File: config.mk
export PLATFORM = asap7
export DESIGN_NAME = lfsr_decrypt_ctrl
export DESIGN_NICKNAME = d
export VERILOG_FILES = /design/src/rtl/lfsr_pkg.sv /design/src/rtl/lfsr6_step.sv /design/src/rtl/lfsr_decrypt_ctrl.sv
export SDC_FILE = /design/constraint.sdc
export NUM_CORES = 1
export LEC_CHECK = 0
export ABC_CLOCK_PERIOD_IN_PS = 860
export BUFFER_PORTS_ARGS = -buffer_cell BUFx2_ASAP7_75t_R
export CAP_MARGIN = 20
export CORE_ASPECT_RATIO = 1.1
export CORE_MARGIN = 1.2
export CORE_UTILIZATION = 50
export CORNER = TC
export CTS_CLUSTER_DIAMETER = 20
export CTS_CLUSTER_SIZE = 16
export DETAILED_ROUTE_END_ITERATION = 10
export PLACE_DENSITY = 0.7
export SYNTH_ARGS = -nofsm -noshare
export SYNTH_HDL_FRONTEND = slang
export SYNTH_SLANG_ARGS = --single-unit
export TNS_END_PERCENT = 10
File: constraint.sdc
# times in ps, capacitances in fF
create_clock -name clk_i -period 860 [get_ports clk_i]
set_input_delay 86 -clock clk_i [delete_from_list [all_inputs] [get_ports clk_i]]
set_output_delay 86 -clock clk_i [all_outputs]
set_load 10 [all_outputs]
File: src/rtl/lfsr_pkg.sv
`default_nettype none
// ============================================================================
//  Module      : lfsr_pkg
//  Description : Shared constants, state encoding and tap lookup for the
//                LFSR decryption phase sequencer.
//  Revision    : 1.0 - initial release
// ============================================================================
package lfsr_pkg;

  // Message geometry: plaintext lands at 0..63, ciphertext lives at 64..127
  localparam logic [6:0] MSG_LEN     = 7'd64;
  localparam logic [5:0] LAST_IDX    = 6'd63;
  localparam logic [7:0] SRC_BASE    = 8'd64;

  // Preamble and pad characters
  localparam logic [7:0] PRE_CHAR    = 8'h5F;
  localparam logic [7:0] PAD_CHAR    = 8'h20;
  // Low six bits of the preamble character; removing them from a ciphertext
  // byte of the preamble exposes the raw LFSR state
  localparam logic [5:0] PRE_LOW6    = 6'h1F;

  // Seed capture length and detection window
  localparam logic [5:0] SEED_LAST   = 6'd6;
  localparam logic [5:0] DETECT_LAST = 6'd5;
  localparam int         CHAIN_LEN   = 6;

  // Candidate feedback tap patterns, tried in index order
  localparam int         NUM_TAPS    = 6;
  localparam logic [5:0] TAP_PTRN [NUM_TAPS] =
      '{6'h21, 6'h2D, 6'h30, 6'h33, 6'h36, 6'h39};

  typedef enum logic [2:0] {
    ST_IDLE   = 3'd0,
    ST_SEED   = 3'd1,
    ST_DETECT = 3'd2,
    ST_DECODE = 3'd3,
    ST_SCAN   = 3'd4,
    ST_SHIFT  = 3'd5,
    ST_DONE   = 3'd6
  } state_e;

  // Tap pattern for a 3-bit index; unused indices give an all-zero pattern
  function automatic logic [5:0] tap_sel(input logic [2:0] idx);
    logic [5:0] t;
    case (idx)
      3'd0:    t = TAP_PTRN[0];
      3'd1:    t = TAP_PTRN[1];
      3'd2:    t = TAP_PTRN[2];
      3'd3:    t = TAP_PTRN[3];
      3'd4:    t = TAP_PTRN[4];
      3'd5:    t = TAP_PTRN[5];
      default: t = 6'h00;
    endcase
    return t;
  endfunction

endpackage : lfsr_pkg
`default_nettype wire

File: src/rtl/lfsr6_step.sv
`default_nettype none
// ============================================================================
//  Module      : lfsr6_step
//  Description : One combinational step of a 6-bit Fibonacci LFSR. The state
//                shifts left by one, the MSB falls off and the parity of the
//                tapped bits enters at the LSB.
//  Revision    : 1.0 - initial release
// ============================================================================
module lfsr6_step (
  input  logic [5:0] state_i,
  input  logic [5:0] taps_i,
  output logic [5:0] next_o
);

  assign next_o = {state_i[4:0], ^(state_i & taps_i)};

endmodule : lfsr6_step
`default_nettype wire

File: src/rtl/lfsr_decrypt_ctrl.sv
`default_nettype none
// ============================================================================
//  Module      : lfsr_decrypt_ctrl
//  Description : Phase sequencer for the LFSR decryption datapath. Owns the
//                single dat_mem port and walks through seed capture, tap
//                detection, 64-byte decode, preamble scan and shift-down,
//                reporting the detected tap index and the preamble length.
//  Revision    : 1.0 - initial release
// ============================================================================
module lfsr_decrypt_ctrl
  import lfsr_pkg::*;
(
  input  logic       clk_i,
  input  logic       rst_ni,
  input  logic       start_i,
  input  logic [7:0] data_out_i,
  output logic [7:0] raddr_o,
  output logic [7:0] waddr_o,
  output logic [7:0] data_in_o,
  output logic       write_en_o,
  output logic       busy_o,
  output logic       done_o,
  output logic       err_o,
  output logic [2:0] tap_idx_o,
  output logic [6:0] km_o
);

  // --------------------------------------------------------------------------
  // State
  // --------------------------------------------------------------------------
  state_e           state_q;
  logic [5:0]       cnt_q;       // index within the current phase
  logic [6:0][5:0]  seed_q;      // s[0..6] recovered from the preamble
  logic [2:0]       tap_q;
  logic             matched_q;   // a tap has already been latched this run
  logic [5:0]       lfsr_q;
  logic [6:0]       km_q;
  logic [7:0]       raddr_q;
  logic [7:0]       waddr_q;
  logic             we_q;
  logic             busy_q;
  logic             done_q;
  logic             err_q;

  // Next LFSR state during decode
  logic [5:0]       lfsr_d;

  // Combinational helpers
  logic [5:0]       w_det_tap;
  logic [5:0]       w_dec_tap;
  logic [CHAIN_LEN-1:0] w_ok;
  logic             w_match;
  logic [6:0]       w_src_idx;

  // --------------------------------------------------------------------------
  // Tap detection: six chained steps from s[0] under the candidate tap. The
  // candidate matches only if every intermediate state equals the captured
  // s[1..6].
  // --------------------------------------------------------------------------
  assign w_det_tap = tap_sel(cnt_q[2:0]);

  for (genvar g = 0; g < CHAIN_LEN; g++) begin : g_detect_chain
    logic [5:0] w_in;
    logic [5:0] w_out;

    if (g == 0) begin : g_head
      assign w_in = seed_q[0];
    end else begin : g_link
      assign w_in = g_detect_chain[g-1].w_out;
    end

    lfsr6_step u_step (
      .state_i (w_in),
      .taps_i  (w_det_tap),
      .next_o  (w_out)
    );

    assign w_ok[g] = (w_out == seed_q[g+1]);
  end

  assign w_match = &w_ok;

  // --------------------------------------------------------------------------
  // Decode keystream generator
  // --------------------------------------------------------------------------
  assign w_dec_tap = tap_sel(tap_q);

  lfsr6_step u_dec_step (
    .state_i (lfsr_q),
    .taps_i  (w_dec_tap),
    .next_o  (lfsr_d)
  );

  // Source index for the shift-down copy (max 63+64, fits in 7 bits)
  assign w_src_idx = {1'b0, cnt_q} + km_q;

  // Write data depends on the read data of the same cycle, so it is formed
  // combinationally; outside the writing phases it is held at zero
  always_comb begin
    data_in_o = 8'h00;
    case (state_q)
      ST_DECODE: data_in_o = data_out_i ^ {2'b00, lfsr_q};
      ST_SHIFT:  data_in_o = (w_src_idx < MSG_LEN) ? data_out_i : PAD_CHAR;
      default:   data_in_o = 8'h00;
    endcase
  end

  // Phase sequencer; addresses and strobes are set up one cycle ahead so the
  // memory port is driven straight from registers
  always_ff @(posedge clk_i or negedge rst_ni) begin
    if (!rst_ni) begin
      state_q   <= ST_IDLE;
      cnt_q     <= '0;
      seed_q    <= '0;
      tap_q     <= '0;
      matched_q <= 1'b0;
      lfsr_q    <= '0;
      km_q      <= '0;
      raddr_q   <= '0;
      waddr_q   <= '0;
      we_q      <= 1'b0;
      busy_q    <= 1'b0;
      done_q    <= 1'b0;
      err_q     <= 1'b0;
    end else begin
      case (state_q)
        ST_IDLE, ST_DONE: begin
          if (start_i) begin
            state_q   <= ST_SEED;
            cnt_q     <= '0;
            raddr_q   <= SRC_BASE;
            waddr_q   <= '0;
            we_q      <= 1'b0;
            busy_q    <= 1'b1;
            done_q    <= 1'b0;
            err_q     <= 1'b0;
            tap_q     <= '0;
            km_q      <= '0;
            matched_q <= 1'b0;
          end
        end

        ST_SEED: begin
          seed_q[cnt_q[2:0]] <= data_out_i[5:0] ^ PRE_LOW6;
          if (cnt_q == SEED_LAST) begin
            state_q <= ST_DETECT;
            cnt_q   <= '0;
            raddr_q <= '0;
          end else begin
            cnt_q   <= cnt_q + 6'd1;
            raddr_q <= SRC_BASE + {2'b00, cnt_q} + 8'd1;
          end
        end

        ST_DETECT: begin
          // First matching candidate wins; later matches are ignored
          if (w_match && !matched_q) begin
            tap_q     <= cnt_q[2:0];
            matched_q <= 1'b1;
          end
          if (cnt_q == DETECT_LAST) begin
            cnt_q <= '0;
            if (matched_q || w_match) begin
              state_q <= ST_DECODE;
              raddr_q <= SRC_BASE;
              waddr_q <= '0;
              we_q    <= 1'b1;
              lfsr_q  <= seed_q[0];
            end else begin
              state_q <= ST_DONE;
              busy_q  <= 1'b0;
              done_q  <= 1'b1;
              err_q   <= 1'b1;
            end
          end else begin
            cnt_q <= cnt_q + 6'd1;
          end
        end

        ST_DECODE: begin
          lfsr_q <= lfsr_d;
          if (cnt_q == LAST_IDX) begin
            state_q <= ST_SCAN;
            cnt_q   <= '0;
            raddr_q <= '0;
            waddr_q <= '0;
            we_q    <= 1'b0;
          end else begin
            cnt_q   <= cnt_q + 6'd1;
            raddr_q <= SRC_BASE + {2'b00, cnt_q} + 8'd1;
            waddr_q <= {2'b00, cnt_q} + 8'd1;
          end
        end

        ST_SCAN: begin
          if (data_out_i != PRE_CHAR) begin
            // First shift read is at index 0 + km = current index
            km_q    <= {1'b0, cnt_q};
            state_q <= ST_SHIFT;
            cnt_q   <= '0;
            raddr_q <= {2'b00, cnt_q};
            waddr_q <= '0;
            we_q    <= 1'b1;
          end else if (cnt_q == LAST_IDX) begin
            // Whole message is preamble: shift-down only pads
            km_q    <= MSG_LEN;
            state_q <= ST_SHIFT;
            cnt_q   <= '0;
            raddr_q <= {1'b0, MSG_LEN};
            waddr_q <= '0;
            we_q    <= 1'b1;
          end else begin
            cnt_q   <= cnt_q + 6'd1;
            raddr_q <= {2'b00, cnt_q} + 8'd1;
          end
        end

        ST_SHIFT: begin
          if (cnt_q == LAST_IDX) begin
            state_q <= ST_DONE;
            cnt_q   <= '0;
            raddr_q <= '0;
            waddr_q <= '0;
            we_q    <= 1'b0;
            busy_q  <= 1'b0;
            done_q  <= 1'b1;
          end else begin
            cnt_q   <= cnt_q + 6'd1;
            waddr_q <= {2'b00, cnt_q} + 8'd1;
            raddr_q <= {1'b0, w_src_idx} + 8'd1;
          end
        end

        default: begin
          state_q <= ST_IDLE;
          busy_q  <= 1'b0;
          we_q    <= 1'b0;
        end
      endcase
    end
  end

  assign raddr_o    = raddr_q;
  assign waddr_o    = waddr_q;
  assign write_en_o = we_q;
  assign busy_o     = busy_q;
  assign done_o     = done_q;
  assign err_o      = err_q;
  assign tap_idx_o  = tap_q;
  assign km_o       = km_q;

endmodule : lfsr_decrypt_ctrl
`default_nettype wire

==> results of run 1 <==
==> state kept, by name (all words and copies together) (netlist names), 3 cells and up <==
register	cells
state_q	3
g_detect_chain.w_in	6
seed_q	36
km_o	7
tap_idx_o	3
cnt_q	6
lfsr_q	6
raddr_o	8
waddr_o	6
==> worst paths after layout <==
| kind | from | endpoint | slack, ps | cells past startpoint |
|---|---|---|---|---|
| max reg2reg | cnt_q[2]$_DFFE_PN0P_ | raddr_o[6]$_DFFE_PN0P_ | 149 | 15 |
| max | cnt_q[2]$_DFFE_PN0P_ | raddr_o[6]$_DFFE_PN0P_ | 149 | 15 |
| min in group clk_i | data_out_i[5] | seed_q[11]$_DFFE_PN0P_ | 55 | 2 |
| max in group asynchronous | rst_ni | g_detect_chain[0].w_in[5]$_DFFE_PN0P_ | 686 | 2 |
| min | rst_ni | km_o[3]$_DFFE_PN0P_ | 20 | 1 |
| min reg2reg | waddr_o[0]$_DFFE_PN0P_ | waddr_o[0]$_DFFE_PN0P_ | 55 | 1 |
==> critical path: stages, from the launching register on <==
cell	delay, ps
DFFASRHQNx1_ASAP7_75t_R	95
BUFx3_ASAP7_75t_R	57
OR4x1_ASAP7_75t_R	44
OA211x2_ASAP7_75t_R	39
XNOR2x1_ASAP7_75t_R	27
XNOR2x1_ASAP7_75t_R	41
OAI21x1_ASAP7_75t_R	34
AOI211x1_ASAP7_75t_R	54
AO32x1_ASAP7_75t_R	57
AO211x2_ASAP7_75t_R	30
OA211x2_ASAP7_75t_R	38
AOI211x1_ASAP7_75t_R	22
XNOR2x1_ASAP7_75t_R	36
AOI21x1_ASAP7_75t_R	45
NOR2x2_ASAP7_75t_R	40
OA21x2_ASAP7_75t_R	31
==> metal layers <==
layer | vias to the layer above | share of wire, % | routed length (microns) | track usage, %
M3 | 498 | 54 | 1154 | 22.06
M7 | - | 0 | 0 | 0
M6 | 0 | 0.19 | 4 | 0
M2 | 4122 | 36 | 762 | 22.42
M4 | 41 | 8.6 | 184 | 2.128
M1 | 2610 | - | - | -
M5 | 3 | 1.7 | 37 | 1.797
==> cell type report <==
class | count | area share, %
sequential | 86 | 31.52
clock buffer | 11 | 1.254
tap | 104 | 2.932
inverter | 75 | 3.199
clock inverter | 5 | 0.6624
tie | 88 | 3.721
timing repair buffer | 50 | 3.580
multi-input combinational | 504 | 53.14
==> cell usage in the layout, fill, tap and decap left out, drive strengths merged, types with 2 or more instances in the layout <==
cell	synthesis	final
NAND2	49	49
OA222	3	3
OR5	2	2
DFFASRHQN	86	86
AO22	2	2
AO221	2	2
AOI21	41	41
NOR3	3	3
AOI221	3	3
AO32	16	16
AO222	2	2
OAI22	15	15
OR3	35	35
XNOR2	23	23
BUF	47	61
OA211	14	14
AND3	39	39
TIEHI	1	86
OR4	13	13
OA21	49	49
OR2	8	8
AOI211	10	10
TIELO	1	2
XOR2	7	7
AO21	49	49
AND4	16	16
OAI21	17	17
NOR2	26	26
AOI22	2	2
AND2	43	43
OA22	2	2
AO31	4	4
INV	75	79
FA	4	4
==> metrics by stage <==
step | total power (W) | utilization, %
after floorplan | 0.0001794 | -
after global placement | 0.0001910 | 55.30
after detailed placement | 0.0001920 | 55.30
after CTS | 0.0002660 | 56.38
after global routing | 0.0002743 | 56.38
final | 0.0002656 | 56.38
==> power by group through the flow <==
stage | combinational, W | clock (W) | sequential [W]
5_1_grt | 0.0000835 | 0.0000803 | 0.000110
3_3_place_gp | 0.0000787 | 0 | 0.000112
4_1_cts | 0.0000799 | 0.0000765 | 0.000110
2_1_floorplan | 0.0000698 | 0 | 0.000110
6_report | 0.0000801 | 0.0000757 | 0.000110
3_5_place_dp | 0.0000795 | 0 | 0.000112
==> cell families (layout without fill, tap and decap cells) <==
group / count (synthesis) / after routing / synth area share [%]
AND/OR/NAND/NOR: 236 / 236 / 22.87
flip-flops: 86 / 86 / 34.46
buffers and inverters: 122 / 141 / 7.351
AO/OA/AOI/OAI: 233 / 233 / 29.10
XOR/XNOR: 30 / 30 / 5.132
adder cells (fa/ha/maj): 5 / 5 / 1.002
other: 2 / 88 / 0.09246
==> flow_metrics.tcl, run 1 <==
set metrics [dict create \
    power_switching_share_pct 38.10 \
    final_cell_area_sq_um 103.4 \
    wire_per_inst_microns 2.321 \
    comb_power_share_pct 30.2 \
    vias_in_the_first_global_route 6539 \
    std_cell_rows 52 \
    total_leakage_power_nw 83.86 \
    area_taken_by_flip_flops_and_latches_sq_um 32.60 \
    die_h_microns 16.83 \
    post_synth_inst_count 714 \
    layout.cells.non_filler 923 \
    critical_path_class "flop to flop" \
    hold_violations 0 \
    remaining_drc_errors 0 \
    unrepaired_setup_endpoints_after_global_routing "no" \
    seq_area_frac_synth_pct 34.46 \
    dominant_cell_by_count_in_the_synthesized_netlist "DFFASRHQNx1_ASAP7_75t_R" \
    antenna_cells_inserted 0 \
    syn_area_per_cell_sq_um 0.1325 \
    multiInputGateArea_sq_um 54.97 \
    globalRouteTotalUtil_pct 10.04 \
    max-vdd-ir-drop_mv 0.8901 \
    port_buffers 46 \
    synth.largest_area_cell "DFFASRHQNx1_ASAP7_75t_R" \
    worst_path_arrival_ps 765 \
    clock_latency_ps 68 \
    cts.clk_slew.worst_paths_ps 30 \
    synth_commonest_cells "DFFASRHQNx1_ASAP7_75t_R, INVx1_ASAP7_75t_R, NAND2x1_ASAP7_75t_R, OA21x2_ASAP7_75t_R, AO21x1_ASAP7_75t_R" \
    cts_hold_buf 0 \
    htree_levels 3 \
    root_buffer "BUFx4_ASAP7_75t_R" \
    cts-resized-gates 0 \
    number_of_iterations_in_the_first_detailed_routing_pass 4 \
    cts_max_path_buffers 2 \
    fin_hold_ws_ps 20.41 \
    cap_viol_max_count 0 \
    placed_area_sq_um 101.5 \
    initial_core_util_pct 51.57 \
    synth.top_cells.by_area "DFFASRHQNx1_ASAP7_75t_R, OA21x2_ASAP7_75t_R, AOI21x1_ASAP7_75t_R" \
    syn2layout_area_growth_pct 9.338 \
    place_inst 907 \
    async_reset_ff_share_pct 100.0 \
    maxClockFrequency_mhz 1406 \
    yosys_most_used_dff "DFFASRHQNx1_ASAP7_75t_R" \
    final_min_period_over_clock_period_pct 82.68 \
    final_worst_path_period_need_ps 711.1 \
    fin_ws_ps 148.9 \
    timing_worst_slew_pin_value_ps 240.0 \
    drt_iter0_drc 248 \
    core_area_sq_um 183.5 \
    sequentialPowerShare_pct 41.3 \
    worst_setup_path_start_kind "flop" \
    setup_total_negative_slack_ps 0 \
    critical_path.max_fanout 25 \
    internal_power_w 0.0001643 \
    tritoncts "built" \
    grt_first_pass_wirelength_microns 3426 \
    worstHoldPathType "input pin to asynchronous set/reset pin" \
    post_synth_num_cell_types 47 \
    cts_post_setup_buffers_inserted 0 \
    antenna_left 0 \
    dieArea_sq_um 261.1 \
    placement.setup.worst_slack_ps 160.5 \
    status "complete, no violations" \
    yosys_warnings 1 \
    detailed_place_hpwl_microns 1598 \
    num_vias 7274 \
    post_synth_instance_area_sq_um 94.61 \
    drive_gt1_share_pct 27.96 \
    gpl.final_weighted_congestion 0.5551 \
    fin_clk_skew_ps 6.027 \
    net-switching-power_w 0.0001012 \
    final-max-slew-violation-count 0 \
    crit_required_ps 914 \
    die_w_microns 15.52 \
    fin_nets 829 \
    cp-end-kind "flop" \
    routed_wl_microns 2142 \
    vias_per_cell 7.881 \
    gr-total-overflow 0 \
    grt_start_max_net_pins 73 \
    pwr_density_cell_nw_per_um2 2567 \
    slew_headroom_pct 25.00 \
    synth_top_area_share_pct 34.46 \
    final_layout_fill_cell_count 985 \
    io_pins 49 \
    clkSinkCount 86 \
    ys_seq_elements 86 \
    power.clock.fraction_pct 28.5 \
    setup_viol 0 \
    cts_made_buffers 9 \
]
Power figures use the tool's default switching activity.
==> run 2: changes to the inputs <==
--- a/config.mk
+++ b/config.mk
@@ -5,7 +5,7 @@
 export SDC_FILE = /design/constraint.sdc
 export NUM_CORES = 1
 export LEC_CHECK = 0
-export ABC_CLOCK_PERIOD_IN_PS = 860
+export ABC_CLOCK_PERIOD_IN_PS = 638
 export BUFFER_PORTS_ARGS = -buffer_cell BUFx2_ASAP7_75t_R
 export CAP_MARGIN = 20
 export CORE_ASPECT_RATIO = 1.1
@@ -15,7 +15,7 @@
 export CTS_CLUSTER_DIAMETER = 20
 export CTS_CLUSTER_SIZE = 16
 export DETAILED_ROUTE_END_ITERATION = 10
-export PLACE_DENSITY = 0.7
+export PLACE_DENSITY = 0.72
 export SYNTH_ARGS = -nofsm -noshare
 export SYNTH_HDL_FRONTEND = slang
 export SYNTH_SLANG_ARGS = --single-unit
==> constraint.sdc (replaced) <==
# times in ps, capacitances in fF
create_clock -name clk_i -period 638 [get_ports clk_i]
set_input_delay 63.8 -clock clk_i [delete_from_list [all_inputs] [get_ports clk_i]]
set_output_delay 63.8 -clock clk_i [all_outputs]
set_load 10 [all_outputs]
==> run 2 against run 1 <==
Against the previous run:
- combinational power grew 41%
- critical endpoint is now lfsr_q[4]$_DFFE_PN0P_
- global-route usage shrank 0.093 points
- sequential share of layout area shrank 1.2 points
- critical path depth grew 1
- design area grew 3.8%
- worst setup slack lost 140 ps
- routed wire length grew 0.98%
- count of clock-buffer cells in the layout grew 1
==> flow_metrics.tcl, run 2 (same netlist as run 1, synthesis figures left out) <==
set metrics [dict create \
    status "complete, no violations" \
    std_cell_rows 52 \
    critical-path-max-stage-delay_ps 81 \
    pwr_density_cell_nw_per_um2 3432 \
    layout_common_cells "DFFASRHQNx1_ASAP7_75t_R, TIEHIx1_ASAP7_75t_R, INVx1_ASAP7_75t_R" \
    antenna_cells_inserted 0 \
    htree_levels 3 \
    gr-total-overflow 0 \
    worst_reg2reg_path_startpoint "cnt_q[2]$_DFFE_PN0P_" \
    internal_power_w 0.0002296 \
    gpl.final_weighted_congestion 0.5622 \
    cp_top_family "compound AO/OA/AOI/OAI gates" \
    critical-path-slowest-cell "DFFASRHQNx1_ASAP7_75t_R" \
    drt_iter0_drc 219 \
    worstHoldPathType "input pin to asynchronous set/reset pin" \
    cts_max_path_buffers 2 \
    drive_gt1_share_pct 31.63 \
    final_worst_path_period_need_ps 631.8 \
    die_h_microns 16.83 \
    power.clock.fraction_pct 29.2 \
    critical_path.cell_chain "BUFx6f > OR4x1 > OA211x2 > XNOR2x1 > XNOR2x1 > OR3x2 > OA211x2 > AO32x1 > OA31x2 > OR4x1 > AOI221x1 > AO31x2 > BUFx3 > AO21x2 > AO21x1 > AO31x2" \
    largest_register "seed_q" \
    slew_headroom_pct 35.06 \
    largest_register_ffs 36 \
    worstReg2RegEnd "lfsr_q[4]$_DFFE_PN0P_" \
    syn2layout_area_growth_pct 13.51 \
    vias_in_the_first_global_route 6568 \
    timing.reg2reg.setup_slack_ps 6 \
    critical_path.max_fanout 11 \
    dieArea_sq_um 261.1 \
    timing_worst_slew_pin_value_ps 207.8 \
    cp_num_buf_inv 2 \
    port_buffers 46 \
    critical_path_depth 16 \
    routed_wl_microns 2163 \
    tritoncts "built" \
    crit_required_ps 689 \
    critical_path_class "flop to flop" \
    cp-end-kind "flop" \
    area_taken_by_flip_flops_and_latches_sq_um 32.60 \
    place_inst 933 \
    hold_violations 0 \
    setup_total_negative_slack_ps 0 \
    total_leakage_power_nw 92.78 \
    fin_nets 870 \
    clock_latency_ps 69 \
    detailed_place_hpwl_microns 1637 \
    antenna_left 0 \
    number_of_iterations_in_the_first_detailed_routing_pass 4 \
    clkSinkCount 86 \
    final_layout_fill_cell_count 949 \
    placed_area_sq_um 103.9 \
    final-max-slew-violation-count 0 \
    comb_power_share_pct 30.7 \
    cts.clk_slew.worst_paths_ps 28 \
    multiInputGateArea_sq_um 55.02 \
    remaining_drc_errors 0 \
    max-vdd-ir-drop_mv 1.238 \
    grt_first_pass_wirelength_microns 3365 \
    net-switching-power_w 0.0001389 \
    worst_r2r_path_depth 16 \
    grt_start_max_net_pins 63 \
    worst_path_arrival_ps 683 \
    sequentialPowerShare_pct 40.0 \
    num_vias 7333 \
    globalRouteTotalUtil_pct 9.945 \
    initial_core_util_pct 51.57 \
    final_cell_area_sq_um 107.4 \
    vias_per_cell 7.607 \
    power_switching_share_pct 37.68 \
    cap_viol_max_count 0 \
    io_pins 49 \
    fin_clk_skew_ps 6.447 \
    finish.utilization_pct 58.53 \
    wire_per_inst_microns 2.244 \
    maxClockFrequency_mhz 1583 \
    unrepaired_setup_endpoints_after_global_routing "yes" \
    root_buffer "BUFx4_ASAP7_75t_R" \
    final_min_period_over_clock_period_pct 99.03 \
    worst_setup_path_start_kind "flop" \
    setup_viol 0 \
    power_w 0.0003686 \
    core_area_sq_um 183.5 \
    layout.cells.non_filler 964 \
    cts_made_buffers 9 \
    die_w_microns 15.52 \
]
[run 2: cell type report]
| type | instances | share of cell area, % |
|---|---|---|
| Multi-Input combinational cell | 504 | 51.24 |
| Clock inverter | 4 | 0.4073 |
| Inverter | 75 | 3.095 |
| Timing Repair Buffer | 91 | 7.127 |
| Sequential cell | 86 | 30.36 |
| Tap cell | 104 | 2.824 |
| Tie cell | 88 | 3.584 |
| Clock buffer | 12 | 1.371 |
[run 2: worst register-to-register path, stage by stage (launching register included)]
cell and delay (ps):
DFFASRHQNx1_ASAP7_75t_R 81, BUFx6f_ASAP7_75t_R 34, OR4x1_ASAP7_75t_R 38, OA211x2_ASAP7_75t_R 38, XNOR2x1_ASAP7_75t_R 27, XNOR2x1_ASAP7_75t_R 31, OR3x2_ASAP7_75t_R 43, OA211x2_ASAP7_75t_R 49
AO32x1_ASAP7_75t_R 43, OA31x2_ASAP7_75t_R 30, OR4x1_ASAP7_75t_R 44, AOI221x1_ASAP7_75t_R 22, AO31x2_ASAP7_75t_R 33, BUFx3_ASAP7_75t_R 23, AO21x2_ASAP7_75t_R 31, AO21x1_ASAP7_75t_R 25
AO31x2_ASAP7_75t_R 21
[run 2: routing by layer]
layer / up-vias / global-route usage [%] / wire length [microns]
M7: - / 0 / 0
M6: 0 / 0 / 4
M5: 3 / 1.891 / 45
M4: 53 / 2.247 / 216
M3: 518 / 22.24 / 1176
M2: 4070 / 21.53 / 720
M1: 2689 / - / -
[run 2: worst max path at each step]
| stage | to | slack [ps] | startpoint |
|---|---|---|---|
| global placement | write_en_o$_DFFE_PN0P_ | 23 | cnt_q[2]$_DFFE_PN0P_ |
| CTS | data_in_o[2] | 3 | cnt_q[0]$_DFFE_PN0P_ |
| floorplan | raddr_o[6]$_DFFE_PN0P_ | 15 | cnt_q[2]$_DFFE_PN0P_ |
| detailed placement | lfsr_q[3]$_DFFE_PN0P_ | 16 | cnt_q[2]$_DFFE_PN0P_ |
| global route | lfsr_q[4]$_DFFE_PN0P_ | -4 | cnt_q[2]$_DFFE_PN0P_ |
| finish | lfsr_q[4]$_DFFE_PN0P_ | 6 | cnt_q[2]$_DFFE_PN0P_ |
[run 2: stage by stage]
stage | setup slack [ps] | hold slack, ps
2_1_floorplan | 14.77 | 42.64
3_3_place_gp | 23.46 | 56.39
3_5_place_dp | 16.01 | 56.85
4_1_cts | 2.708 | 7.508
5_1_grt | -3.871 | 3.955
6_report | 6.211 | 4.808
[run 2: power groups by stage]
stage / clock network [W] / logic [W] / registers [W]
after CTS: 0.000109 / 0.000111 / 0.000147
after detailed placement: 0 / 0.000111 / 0.000151
after global routing: 0.000113 / 0.000118 / 0.000148
after floorplan: 0 / 0.0000941 / 0.000148
final: 0.000108 / 0.000113 / 0.000148
after global placement: 0 / 0.000109 / 0.000151
[run 2: what timing repair did]
| action | in CTS | in global routing |
|---|---|---|
| setup buffers | 0 | 13 |
| resized for setup | 1 | 7 |
| endpoints found under the setup margin | 5 | 24 |
| cloned | 0 | 2 |
| pin swaps | 0 | 6 |
| hold buffers | 0 | 0 |
==> run 3: changes to the inputs <==
--- a/config.mk
+++ b/config.mk
@@ -5,6 +5,7 @@
 export SDC_FILE = /design/constraint.sdc
 export NUM_CORES = 1
 export LEC_CHECK = 0
+export ABC_AREA = 1
 export ABC_CLOCK_PERIOD_IN_PS = 638
 export BUFFER_PORTS_ARGS = -buffer_cell BUFx2_ASAP7_75t_R
 export CAP_MARGIN = 20
@@ -15,7 +16,7 @@
 export CTS_CLUSTER_DIAMETER = 20
 export CTS_CLUSTER_SIZE = 16
 export DETAILED_ROUTE_END_ITERATION = 10
-export PLACE_DENSITY = 0.72
+export PLACE_DENSITY = 0.73
 export SYNTH_ARGS = -nofsm -noshare
 export SYNTH_HDL_FRONTEND = slang
 export SYNTH_SLANG_ARGS = --single-unit
==> run 3 against run 2 <==
Against the previous run:
- sequential share of layout area grew 0.84 points
- combinational power fell by 82%
- register-to-register slack better by 6 ps
- area after synthesis fell by 2.1%
- design area fell by 2.7%
- largest cell class unchanged
==> flow_metrics.tcl, run 3 <==
set metrics [dict create \
    status "complete, no violations" \
    critical_path_class "flop to flop" \
    timing.reg2reg.setup_slack_ps 12 \
    routed-wl-m4_microns 186 \
    worst_path_arrival_ps 676 \
    synth.largest_area_cell "DFFASRHQNx1_ASAP7_75t_R" \
    layout_commonest_cell "INVx1_ASAP7_75t_R" \
    clock_latency_ps 68 \
    root_buffer "BUFx4_ASAP7_75t_R" \
    synth_top_area_share_pct 35.21 \
    layout_common_cells "INVx1_ASAP7_75t_R, DFFASRHQNx1_ASAP7_75t_R, TIEHIx1_ASAP7_75t_R" \
    area_taken_by_flip_flops_and_latches_sq_um 32.60 \
    cts_max_path_buffers 2 \
    cts_hold_buf 0 \
    hold_violations 0 \
    port_buffers 46 \
    cap_viol_max_count 0 \
    grt_start_max_net_pins 58 \
    worst_setup_path_start_kind "flop" \
    initial_core_util_pct 51.09 \
    critical_path.max_fanout 11 \
    max-vdd-ir-drop_mv 0.8930 \
    total_leakage_power_nw 94.30 \
    globalRouteTotalUtil_pct 9.338 \
    vias_in_the_first_global_route 5956 \
    cts.clk_slew.worst_paths_ps 28 \
    largest_register "seed_q" \
    fin_nets 886 \
    die_h_microns 16.67 \
    power_switching_share_pct 34.80 \
    syn2layout_area_growth_pct 12.88 \
    drive_gt1_share_pct 23.52 \
    internal_power_w 0.0001468 \
    std_cell_rows 52 \
    dieArea_sq_um 256.3 \
    syn_area_per_cell_sq_um 0.1273 \
    synth.top_cells.by_area "DFFASRHQNx1_ASAP7_75t_R, NAND2x1_ASAP7_75t_R, AO21x1_ASAP7_75t_R" \
    fin_clk_skew_ps 4.995 \
    net-switching-power_w 0.00007841 \
    comb_power_share_pct 8.8 \
    routed_wl_microns 1907 \
    antenna_left 0 \
    wl_m3_microns 983 \
    yosys_warnings 1 \
    cts_made_buffers 9 \
    final_layout_fill_cell_count 1025 \
    worstReg2RegEnd "waddr_o[3]$_DFFE_PN0P_" \
    detailed_place_hpwl_microns 1507 \
    yosys_most_used_dff "DFFASRHQNx1_ASAP7_75t_R" \
    final_worst_path_period_need_ps 626.0 \
    largest_register_ffs 36 \
    synth_commonest_cells "INVx1_ASAP7_75t_R, DFFASRHQNx1_ASAP7_75t_R, NAND2x1_ASAP7_75t_R" \
    ys_seq_elements 86 \
    slew_headroom_pct 50.95 \
    async_reset_ff_share_pct 100.0 \
    power.clock.fraction_pct 44.0 \
    htree_levels 3 \
    m2_length_microns 687 \
    final-max-slew-violation-count 0 \
    num_vias 6701 \
    grt_first_pass_wirelength_microns 3047 \
    setup.worst_path.start "cnt_q[0]$_DFFE_PN0P_" \
    gpl.final_weighted_congestion 0.5799 \
    gr-total-overflow 0 \
    timing_worst_slew_pin_value_ps 156.9 \
    io_pins 49 \
    antenna_cells_inserted 0 \
    setup_viol 0 \
    power_w 0.0002253 \
    remaining_drc_errors 0 \
    cp-end-kind "flop" \
    fin_hold_ws_ps 9.843 \
    number_of_iterations_in_the_first_detailed_routing_pass 4 \
    dominant_cell_by_count_in_the_synthesized_netlist "INVx1_ASAP7_75t_R" \
    maxClockFrequency_mhz 1597 \
    sequentialPowerShare_pct 47.1 \
    post_synth_inst_count 727 \
    pwr_density_cell_nw_per_um2 2156 \
    tritoncts "built" \
    worst_r2r_path_depth 19 \
    worst_reg2reg_path_startpoint "cnt_q[0]$_DFFE_PN0P_" \
    clkSinkCount 86 \
    finish.utilization_pct 57.68 \
    worstHoldPathType "input pin to asynchronous set/reset pin" \
    die_w_microns 15.37 \
    wire_per_inst_microns 1.946 \
    unrepaired_setup_endpoints_after_global_routing "yes" \
    post_synth_num_cell_types 43 \
    final_min_period_over_clock_period_pct 98.12 \
    post_synth_instance_area_sq_um 92.58 \
    seq_area_frac_synth_pct 35.21 \
    vias_per_cell 6.838 \
    core_area_sq_um 181.2 \
    crit_required_ps 688 \
    multiInputGateArea_sq_um 51.98 \
    drt_iter0_drc 192 \
]
## run 3: logic make-up after synthesis
| kind of cell | synth area share [%] |
|---|---|
| AO/OA/AOI/OAI | 21.35 |
| XOR/XNOR | 6.126 |
| adder cells (fa/ha/maj) | 1.024 |
| buffers and inverters | 8.551 |
| flip-flops | 35.21 |
| other | 0.09449 |
| AND/OR/NAND/NOR | 27.64 |
## run 3: layout make-up
| cell class | count | area share, % |
|---|---|---|
| Sequential cell | 86 | 31.19 |
| Inverter | 119 | 5.176 |
| Clock buffer | 10 | 1.046 |
| Multi-Input combinational cell | 497 | 49.74 |
| Clock inverter | 6 | 0.8092 |
| Tie cell | 88 | 3.683 |
| Timing Repair Buffer | 70 | 5.455 |
| Tap cell | 104 | 2.902 |
## run 3: critical path, stage by stage (launching register included)
cell	delay [ps]
DFFASRHQNx1_ASAP7_75t_R	72
BUFx3_ASAP7_75t_R	28
BUFx3_ASAP7_75t_R	25
NAND3x2_ASAP7_75t_R	28
AOI21x1_ASAP7_75t_R	19
XOR2x2_ASAP7_75t_R	47
NAND2x1_ASAP7_75t_R	13
AOI21x1_ASAP7_75t_R	26
OAI21x1_ASAP7_75t_R	16
XOR2x2_ASAP7_75t_R	44
OAI21x1_ASAP7_75t_R	21
NAND3x1_ASAP7_75t_R	28
XOR2x1_ASAP7_75t_R	38
NOR2x1_ASAP7_75t_R	17
XOR2x2_ASAP7_75t_R	37
XOR2x1_ASAP7_75t_R	31
AO21x2_ASAP7_75t_R	37
NAND2x2_ASAP7_75t_R	33
BUFx6f_ASAP7_75t_R	30
OAI21x1_ASAP7_75t_R	12
## run 3: routing by layer
layer	GRT usage [%]	up-vias	share of wire (%)
M1	-	2538	-
M2	22.18	3717	36
M3	19.24	392	52
M4	1.833	54	9.8
M5	2.129	0	2.5
M6	0	0	0
M7	0	-	0
## run 3: worst max path at each step
stage                              to  depth (start not counted)
2_1_floorplan  waddr_o[2]$_DFFE_PN0P_                         20
3_3_place_gp   waddr_o[0]$_DFFE_PN0P_                         19
3_5_place_dp   waddr_o[0]$_DFFE_PN0P_                         19
4_1_cts                  data_in_o[3]                         16
5_1_grt        waddr_o[0]$_DFFE_PN0P_                         19
6_report       waddr_o[3]$_DFFE_PN0P_                         19
## run 3: timing repair
| item | 4_1_cts | 5_1_grt |
|---|---|---|
| resized for setup | 0 | 1 |
| pin swaps | 0 | 8 |
| setup endpoints to repair | 4 | 18 |
| setup buffers | 2 | 9 |
| endpoints found under the hold margin | 0 | 0 |
## run 3: power by group through the flow
| stage | Clock (W) | Combinational [W] | Sequential, W |
|---|---|---|---|
| floorplan | 0 | 0.0000129 | 0.000110 |
| global placement | 0 | 0.0000196 | 0.000110 |
| detailed placement | 0 | 0.0000197 | 0.000110 |
| CTS | 0.000100 | 0.0000198 | 0.000106 |
| global route | 0.000105 | 0.0000212 | 0.000106 |
| finish | 0.0000992 | 0.0000199 | 0.000106 |
## run 3: per-stage QoR
step | cells | instance area, sq um | worst slack [ps] | TNS (ps)
after floorplan | 813 | 96.34 | 55.53 | 0
after global placement | 953 | 101.5 | 20.00 | 0
after detailed placement | 953 | 101.5 | 12.50 | 0
after CTS | 971 | 103.6 | 2.088 | 0
after global routing | 980 | 104.5 | -10.57 | -64.72
final | 980 | 104.5 | 12.01 | 0
